## src/rtl/dcpu16_pkg.sv

```systemverilog
// rtl/dcpu16_pkg.sv - shared widths, constants and phase encoding for the DCPU-16 control slice
package dcpu16_pkg;

    localparam int DEF_DW  = 16;
    localparam int DEF_OPW = 4;
    localparam int DEF_FW  = 6;
    localparam int DEF_RAW = 3;

    // SET A,A: harmless word used in place of a squashed instruction
    localparam logic [15:0] DEF_NOPI     = 16'h0001;
    // A-field value naming the PC as destination
    localparam logic [5:0]  DEF_BRA_CODE = 6'h10;
    // Opcodes from here up to all-ones are the IF-class conditionals
    localparam logic [3:0]  DEF_IFBASE   = 4'hC;

    typedef enum logic [1:0] {
        PH_EXA = 2'd0,
        PH_EXB = 2'd1,
        PH_FET = 2'd2,
        PH_DEC = 2'd3
    } phase_t;

    // Four-phase ring, 3 wraps back to 0
    function automatic phase_t next_phase(input phase_t p);
        return phase_t'(p + 2'd1);
    endfunction

endpackage

```

## src/rtl/dcpu16_ctlx_dec.sv

```systemverilog
// rtl/dcpu16_ctlx_dec.sv - combinational instruction field splitter
module dcpu16_ctlx_dec
    import dcpu16_pkg::*;
#(
    parameter int              OPW      = DEF_OPW,
    parameter int              FW       = DEF_FW,
    parameter int              RAW      = DEF_RAW,
    parameter logic [FW-1:0]   BRA_CODE = DEF_BRA_CODE,
    parameter logic [OPW-1:0]  IFBASE   = DEF_IFBASE
) (
    // Opcode, full A field and the register-address bits of B
    input  logic [OPW+FW+RAW-1:0] iw,
    output logic [OPW-1:0]        op,
    output logic [RAW-1:0]        a_reg,
    output logic [RAW-1:0]        b_reg,
    output logic                  is_if,
    output logic                  is_bra,
    output logic                  a_rdir
);

    logic [FW-1:0] a_fld;

    assign op     = iw[OPW-1:0];
    assign a_fld  = iw[OPW+FW-1:OPW];
    assign b_reg  = iw[OPW+FW+RAW-1:OPW+FW];
    assign a_reg  = a_fld[RAW-1:0];

    // Conditionals occupy the top of the opcode space
    assign is_if  = (op >= IFBASE);
    // Branch detection compares the whole A field, not just the register bits
    assign is_bra = (a_fld == BRA_CODE);
    // A names a register directly only when the bits above the address are clear
    assign a_rdir = (a_fld[FW-1:RAW] == '0);

endmodule

```

## src/rtl/dcpu16_ctlx.sv

```systemverilog
// rtl/dcpu16_ctlx.sv - four-phase control sequencer with fetch handshake and conditional skip
module dcpu16_ctlx
    import dcpu16_pkg::*;
#(
    parameter int              DW       = DEF_DW,
    parameter int              OPW      = DEF_OPW,
    parameter int              FW       = DEF_FW,
    parameter int              RAW      = DEF_RAW,
    parameter logic [DW-1:0]   NOPI     = DEF_NOPI,
    parameter logic [FW-1:0]   BRA_CODE = DEF_BRA_CODE,
    parameter logic [OPW-1:0]  IFBASE   = DEF_IFBASE
) (
    input  logic            clk,
    input  logic            rst,
    input  logic            ena,
    input  logic [DW-1:0]   f_dti,
    input  logic            f_ack,
    output logic            f_stb,
    input  logic            CC,
    input  logic            wpc,
    output logic [DW-1:0]   ireg,
    output logic [1:0]      pha,
    output logic [OPW-1:0]  opc,
    output logic [RAW-1:0]  rra,
    output logic [RAW-1:0]  rwa,
    output logic            rwe,
    output logic            bra,
    output logic            skp
);

    phase_t           pha_q;
    logic             adv;
    logic             opc_if;
    logic [RAW-1:0]   pnd_rwa;
    logic             pnd_rwe;

    logic [OPW-1:0]   d_op;
    logic [RAW-1:0]   d_a_reg;
    logic [RAW-1:0]   d_b_reg;
    logic             d_is_if;
    logic             d_is_bra;
    logic             d_a_rdir;

    dcpu16_ctlx_dec #(
        .OPW      (OPW),
        .FW       (FW),
        .RAW      (RAW),
        .BRA_CODE (BRA_CODE),
        .IFBASE   (IFBASE)
    ) u_dec (
        .iw     (ireg[OPW+FW+RAW-1:0]),
        .op     (d_op),
        .a_reg  (d_a_reg),
        .b_reg  (d_b_reg),
        .is_if  (d_is_if),
        .is_bra (d_is_bra),
        .a_rdir (d_a_rdir)
    );

    // Fetch phase waits for the bus; ena low freezes everything including the wait
    assign adv   = ena & ~((pha_q == PH_FET) & ~f_ack);
    assign f_stb = (pha_q == PH_FET);
    assign pha   = pha_q;

    // Phase sequencer, instruction latch, operand addressing and staged writeback
    always_ff @(posedge clk or negedge rst) begin
        if (!rst) begin
            pha_q   <= PH_EXA;
            ireg    <= '0;
            opc     <= '0;
            opc_if  <= 1'b0;
            rra     <= '0;
            rwa     <= '0;
            rwe     <= 1'b0;
            bra     <= 1'b0;
            skp     <= 1'b0;
            pnd_rwa <= '0;
            pnd_rwe <= 1'b0;
        end else if (adv) begin
            pha_q <= next_phase(pha_q);
            rwe   <= 1'b0;
            // Even phases present B to the register file, odd phases present A
            if (pha_q == PH_EXA || pha_q == PH_FET)
                rra <= d_b_reg;
            else
                rra <= d_a_reg;

            case (pha_q)
                PH_EXA: begin
                    // Retire the write staged last round, gated by the condition and a pending skip
                    rwa     <= pnd_rwa;
                    rwe     <= pnd_rwe & CC & ~skp;
                    pnd_rwa <= d_a_reg;
                    pnd_rwe <= d_a_rdir & (opc != '0) & ~opc_if;
                    // A failed conditional drops the next fetched word
                    if (opc_if && !CC)
                        skp <= 1'b1;
                end
                PH_FET: begin
                    // A taken branch or a pending skip both replace the word with a NOP;
                    // together they still cost only one word
                    ireg   <= (wpc || skp) ? NOPI : f_dti;
                    opc    <= d_op;
                    opc_if <= d_is_if;
                    bra    <= d_is_bra;
                    if (skp)
                        skp <= 1'b0;
                end
                default: begin
                end
            endcase
        end
    end

endmodule

```

## config.mk

```make
export PLATFORM = asap7
export DESIGN_NAME = dcpu16_ctlx
export DESIGN_NICKNAME = d
export VERILOG_FILES = /design/src/rtl/dcpu16_pkg.sv /design/src/rtl/dcpu16_ctlx_dec.sv /design/src/rtl/dcpu16_ctlx.sv
export SDC_FILE = /design/constraint.sdc
export NUM_CORES = 1
export LEC_CHECK = 0
export BUFFER_PORTS_ARGS = -buffer_cell BUFx2_ASAP7_75t_R
export CAP_MARGIN = 20
export CORE_ASPECT_RATIO = 0.75
export CORE_UTILIZATION = 53
export CORNER = TC
export CTS_CLUSTER_SIZE = 30
export DETAILED_ROUTE_END_ITERATION = 8
export PLACE_DENSITY = 0.81
export RECOVER_POWER = 50
export SLEW_MARGIN = 20
export SYNTH_ARGS = -nofsm -noshare
export SYNTH_HDL_FRONTEND = slang
export SYNTH_SLANG_ARGS = --single-unit
```

## constraint.sdc

```tcl
# times in ps, capacitances in fF
create_clock -name clk -period 290 [get_ports clk]
set_clock_uncertainty 15 [all_clocks]
set_input_delay 14.5 -clock clk [delete_from_list [all_inputs] [get_ports clk]]
set_output_delay 14.5 -clock clk [all_outputs]
set_load 3 [all_outputs]
```

==> run metrics, run 1 <==
Max Cap Viol=0; Pwr Density=20,170 nW/um2; adder-cell area share of the yosys netlist=0%; final WL=approximately 530 um; I/O pin count=54; unrepaired setup endpoints after global routing=no; via count=~2,000; actual slew at the worst max-slew pin=between 150 and 200 ps; Final #Nets=316; pin count of the biggest net entering global routing=37; post-synthesis cell area=24.61 um2; clk root buf=BUFx2; first-pass GRT wire length=about 870 um; M4 routed WL=73 um; CTS tree=built; commonest non-fill, non-tap cells in the layout=BUFx2 (97), DFFASRHQNx1 (36), TIEHIx1 (36); simple-gate share of the synthesized area=between 10% and 20%; M2 wire length=183 um; Clk Latency, worst-skew pair=roughly 51 ps; crit-path cells=INVx1, OR4x1, OR4x1, BUFx2, OA21x2; Synth Warn #=1; Hold Crit Class=in -> async; Fin Setup TNS=0 ps; Wirelength per Cell=1.582 um; Compound-Gate Fraction of Synth Area=17.24%; R2R Setup Slk=29 ps; Starting DRT DRC Count=71; most frequent cell on the critical path=OR4x1; input/output buffers=53; CP startpoint kind=flip-flop; largest fanout on the critical path=7; H-tree lvl count=2; Fmax=3831 MHz; reg2reg start=pha[0]$_DFFE_PN0P_; share of cells above drive strength 1=46.44%; Post-Synthesis Cells=about 160; CTS Buf Count=5; worst stage delay on the critical path=about 80 ps; Via density=approximately 6; P_leak=23.72 nW; largest family of logic cells by synthesized area=compound AO/OA/AOI/OAI gates; post-synthesis sequential area ratio=55.45%; CP Buf/Inv Count=2; xor/xnor share of the synthesized area=0.6517%; syn avg cell area=0.1501 um2; final hold slack=between 0.6 and 0.7 ps; CP arrival=around 290 ps; CP Capture Type=flip-flop; number of global-route vias before repair=between 1,500 and 2,000; # setup viols final=0; flops & latches, synth=36; final slew viol count=0; Die ar.=77.97 um2; Synth cell types=26; most common cell after layout, fill and taps aside=BUFx2; grt ovf=0; R2R cell count=5; P&R area growth vs syn=39.28%; Final ANT Viol Nets=0; Max VDD drop=about 7300 uV; RR Endpoint=ireg[0]$_DFFE_PN0P_; Starting Density=55.44%; critical path class=reg -> reg; Req. time, crit path=322 ps; Detailed Routing Iterations Pass 1=4; PostCTS Resize Cnt=0; total chip power=roughly 0.69 mW; Die Span Y=7.901 um; GP Congestion=slightly below 0.5; final period utilization=90.02%; gr usage total=8.839%; ANT cells=0; Residual DRC=0; num rows=21; final hold violations=0; HPWL after DPL=364 um; Final min period=261.0 ps; M3 routed WL=approximately 250 um; CP delay by family, top=simple AND/OR/NAND/NOR gates; Max-slew headroom=roughly half; Worst-path clk slew=30 ps; die width=a little under 10 um; status=complete, no violations; Max stage delay cell, worst path=DFFASRHQNx1; core footprint=between 40 and 50 um2; Num Clock Sinks=36; clk buf depth=2
## tightest hold or removal path: stages
cell and delay [ps]:
BUFx2 13, BUFx2 15, BUFx2 66
## metrics by stage
step | cells | util [%] | instance area (um2) | worst slack (ps)
CTS | 337 | 77.24 | 34.29 | 36.86
floorplan | 199 | - | 26.14 | 41.38
global placement | 292 | 69.62 | 30.91 | 44.98
detailed placement | 292 | 69.62 | 30.91 | 42.49
global route | 337 | 77.21 | 34.28 | 22.41
finish | 337 | 77.21 | 34.28 | 28.95
## cells by family after synthesis
| group | count (synthesis) |
|---|---|
| compound gates | 39 |
| simple gates | 45 |
| other cells | 1 |
| buf+inv | 42 |
| flops | 36 |
| xor+xnor | 1 |
## metal layers
layer	up-vias	global-route usage (%)	share of wire, %
M4	37	3.930	14
M3	165	17.54	46
M7	-	0	0
M6	0	0	0
M5	0	2.985	5.3
M2	1068	19.09	34
M1	754	-	-
## synth_stat cells, drive strengths merged
| library cell | count | share of area [%] |
|---|---|---|
| OA21 | 11 | 4.6 |
| AO31 | 1 | 0.95 |
| NAND2 | 10 | 3.6 |
| AND5 | 2 | 0.95 |
| INV | 34 | 6.3 |
| XNOR2 | 1 | 0.65 |
| AND4 | 4 | 1.7 |
| NOR2 | 2 | 0.71 |
| AOI211 | 3 | 2.1 |
| BUF | 8 | 3.4 |
| OR4 | 3 | 1.2 |
| AND3 | 16 | 5.7 |
| OAI21 | 1 | 0.47 |
| AO21 | 21 | 8.1 |
| TIEHI | 1 | 0.18 |
| AND2 | 6 | 2.1 |
| AO22 | 1 | 0.59 |
| DFFASRHQN | 36 | 55 |
| OR3 | 2 | 0.71 |
| AOI21 | 1 | 0.47 |
## state kept, by name, indices dropped and copies added, names as in the netlist
| name | flops |
|---|---|
| pnd_rwa | 3 |
| ireg | 16 |
| pnd_rwe | 1 |
| bra | 1 |
| rwe | 1 |
| pha | 2 |
| rwa | 3 |
| rra | 3 |
| opc | 4 |
| skp | 1 |
| opc_if | 1 |
## area by class of cell
| cell class | count | area, um2 |
|---|---|---|
| tie | 36 | 1.575 |
| tap | 42 | 1.225 |
| inverter | 34 | 1.545 |
| fill | 218 | 10.12 |
| sequential | 36 | 13.65 |
| timing repair buffer | 96 | 7.086 |
| clock buffer | 8 | 0.6853 |
| multi-input combinational | 85 | 8.515 |
## where the power goes
part / internal, mW / switching [mW]
logic: 0.153 / 0.183
registers: 0.233 / 0.0422
clock network: 0.0358 / 0.0441
## worst max path at each step
stage                                     end                from  cells past startpoint
after global placement     opc[0]$_DFFE_PN0P_  pha[1]$_DFFE_PN0P_                      4
after global routing      ireg[0]$_DFFE_PN0P_  pha[0]$_DFFE_PN0P_                      5
final                     ireg[0]$_DFFE_PN0P_  pha[0]$_DFFE_PN0P_                      5
after floorplan           ireg[4]$_DFFE_PN0P_  pha[1]$_DFFE_PN0P_                      5
after detailed placement   opc[0]$_DFFE_PN0P_  pha[1]$_DFFE_PN0P_                      4
after CTS                  opc[0]$_DFFE_PN0P_  pha[1]$_DFFE_PN0P_                      4
## repair_timing
action / 4_1_cts / 5_1_grt
hold buffers: 37 / 0
setup buffers: 0 / 0
endpoints found under the hold margin: 56 / 0
Note: power is estimated with default switching activity, not from simulation.
==> inputs of run 2 (changes only) <==
--- a/config.mk
+++ b/config.mk
@@ -5,10 +5,11 @@
 export SDC_FILE = /design/constraint.sdc
 export NUM_CORES = 1
 export LEC_CHECK = 0
+export ABC_AREA = 1
 export BUFFER_PORTS_ARGS = -buffer_cell BUFx2_ASAP7_75t_R
 export CAP_MARGIN = 20
 export CORE_ASPECT_RATIO = 0.75
-export CORE_UTILIZATION = 53
+export CORE_UTILIZATION = 54
 export CORNER = TC
 export CTS_CLUSTER_SIZE = 30
 export DETAILED_ROUTE_END_ITERATION = 8
==> run 2 against run 1 <==
  * Largest cell class unchanged
  * Clock power grew 12%
  * First-iteration DRC count shrank 69%
  * Wire length shrank 6.6%
  * Synthesized cell count grew 20%
  * Die area grew 8.6%
  * Combinational power grew 29%
==> run metrics, run 2 <==
post-placement setup slack=39.59 ps; critical path class=reg -> reg; flops & latches, synth=36; final hold violations=0; P&R area growth vs syn=34.99%; ANT cells=0; CP arrival=275 ps; grt ovf=0; Max VDD drop=8551 uV; Residual DRC=0; # setup viols final=0; Synth cell types=28; Largest register FFs=16; Post-Synthesis Cells=a little under 200; actual slew at the worst max-slew pin=between 150 and 200 ps; gr usage total=slightly below 8%; fillers=~280; Final min period=254.8 ps; Detailed Routing Iterations Pass 1=3; post-synthesis sequential area ratio=a little under 50%; largest fanout on the critical path=13; pin count of the biggest net entering global routing=37; min setup slack post-route=35.17 ps; CTS tree=built; I/O pin count=between 50 and 60; Core Util, Final=76.68%; Commonest cells post-synth=NAND2x1 (40), DFFASRHQNx1 (36), INVx1 (33), OA21x2 (27), AND3x1 (15); Via density=roughly 5.6; Die ar.=84.65 um2; HPWL after DPL=362.9 um; share of cells above drive strength 1=43.77%; Yosys top cell by area=DFFASRHQNx1; core footprint=around 49 um2; Pwr Density=22,550 nW/um2; area share of the largest cell type after synthesis=48.95%; CP Capture Type=flip-flop; Starting Density=56.80%; GP Congestion=0.5600; number of global-route vias before repair=2,006; Wirelength per Cell=1.335 um; clk buf depth=2; Reg with most FFs=ireg; syn avg cell area=0.1415 um2; most common cell in the netlist=NAND2x1; Synth area leaders=DFFASRHQNx1 (49%), NAND2x1 (13%), OA21x2 (9.9%); Num Clock Sinks=36; Max-slew headroom=49.51%; Fin Setup TNS=0 ps; die width=just over 10 um; clk root buf=BUFx2; Fmax=3924 MHz; Max Cap Viol=0; CP startpoint kind=flip-flop; input/output buffers=53; Worst-path clk slew=33 ps; setup bufs post-CTS=0; unrepaired setup endpoints after global routing=no; largest registers=ireg x16, opc x4; CTS Buf Count=5; Hold Crit Class=in -> reg; Req. time, crit path=between 300 and 400 ps; final period utilization=87.87%; status=complete, no violations; via count=2,096; final instance area=37.63 um2; most common cell after layout, fill and taps aside=BUFx2; Die Span Y=8.222 um; final slew viol count=0; post-synthesis cell area=27.88 um2; Final #Nets=350; R2R Setup Slk=35 ps; Synth Warn #=1; commonest non-fill, non-tap cells in the layout=BUFx2 (98), NAND2x1 (40), DFFASRHQNx1 (36), TIEHIx1 (36), INVx1 (33); P_leak=25.59 nW; final WL=about 500 um; Most used DFF post-synth=DFFASRHQNx1; Clk Latency, worst-skew pair=52 ps; first-pass GRT wire length=about 870 um; Async SR Flop Fraction=100.0%; num rows=22; placed inst area=33.93 um2; H-tree lvl count=2; Final ANT Viol Nets=0; Starting DRT DRC Count=22
[run 2: metal layers]
metal  part of all wire [%]  routed length (um)  track usage, %  up-vias
M1                        -                   -               -      834
M2                       40                 197           18.09     1095
M3                       44                 220           14.41      138
M4                       11                  57           3.505       29
M5                      4.4                  22           3.303        0
M6                        0                   0               0        0
M7                        0                   0               0        -
[run 2: kinds of logic after synthesis]
group           synth area share (%)
compound gates                 15.12
xor+xnor                      0.5753
other cells                   0.1569
simple gates                   24.84
flops                          48.95
buf+inv                        10.36
[run 2: layout make-up]
class                      count  area, um2  area share [%]
clock buffer                   7     0.7144           1.898
tap                           44      1.283           3.410
clock inverter                 1    0.07290          0.1937
tie                           36      1.575           4.184
inverter                      35      1.618           4.301
multi-input combinational    115      11.30           30.03
sequential                    36      13.65           36.27
timing repair buffer          99      7.421           19.72
[run 2: per-stage QoR]
stage	total power, mW	hold slack [ps]	cells
2_1_floorplan	0.6602	-21.66	232
3_3_place_gp	0.7541	32.78	325
3_5_place_dp	0.7574	32.29	325
4_1_cts	0.8531	1.758	372
5_1_grt	0.8819	3.295	373
6_report	0.8486	3.717	373
[run 2: path summary, 6_finish.rpt]
check | depth (start not counted) | start | endpoint
max | 5 | pha[0]$_DFFE_PN0P_ | ireg[13]$_DFFE_PN0P_
min | 4 | f_ack | rra[1]$_DFFE_PN0P_
max reg2reg | 5 | pha[0]$_DFFE_PN0P_ | ireg[13]$_DFFE_PN0P_
min reg2reg | 1 | rra[1]$_DFFE_PN0P_ | rra[1]$_DFFE_PN0P_
max in group asynchronous | 4 | rst | ireg[13]$_DFFE_PN0P_
min in group asynchronous | 4 | rst | rwa[1]$_DFFE_PN0P_
[run 2: report_power, final]
| part | switching, mW | internal (mW) |
|---|---|---|
| clock | 0.0475 | 0.0419 |
| sequential | 0.0678 | 0.256 |
| combinational | 0.230 | 0.205 |
| total | 0.345 | 0.503 |
[run 2: worst max-delay path, cell delays in order, from the launching register on]
cell	delay, ps
DFFASRHQNx1	89
INVx5	22
NOR2x2	16
NAND2x2	36
BUFx6f	33
OA21x2	24
[run 2: what timing repair did]
action,CTS,global route
endpoints found under the hold margin,55,1
resized for setup,0,0
hold buffers,39,1
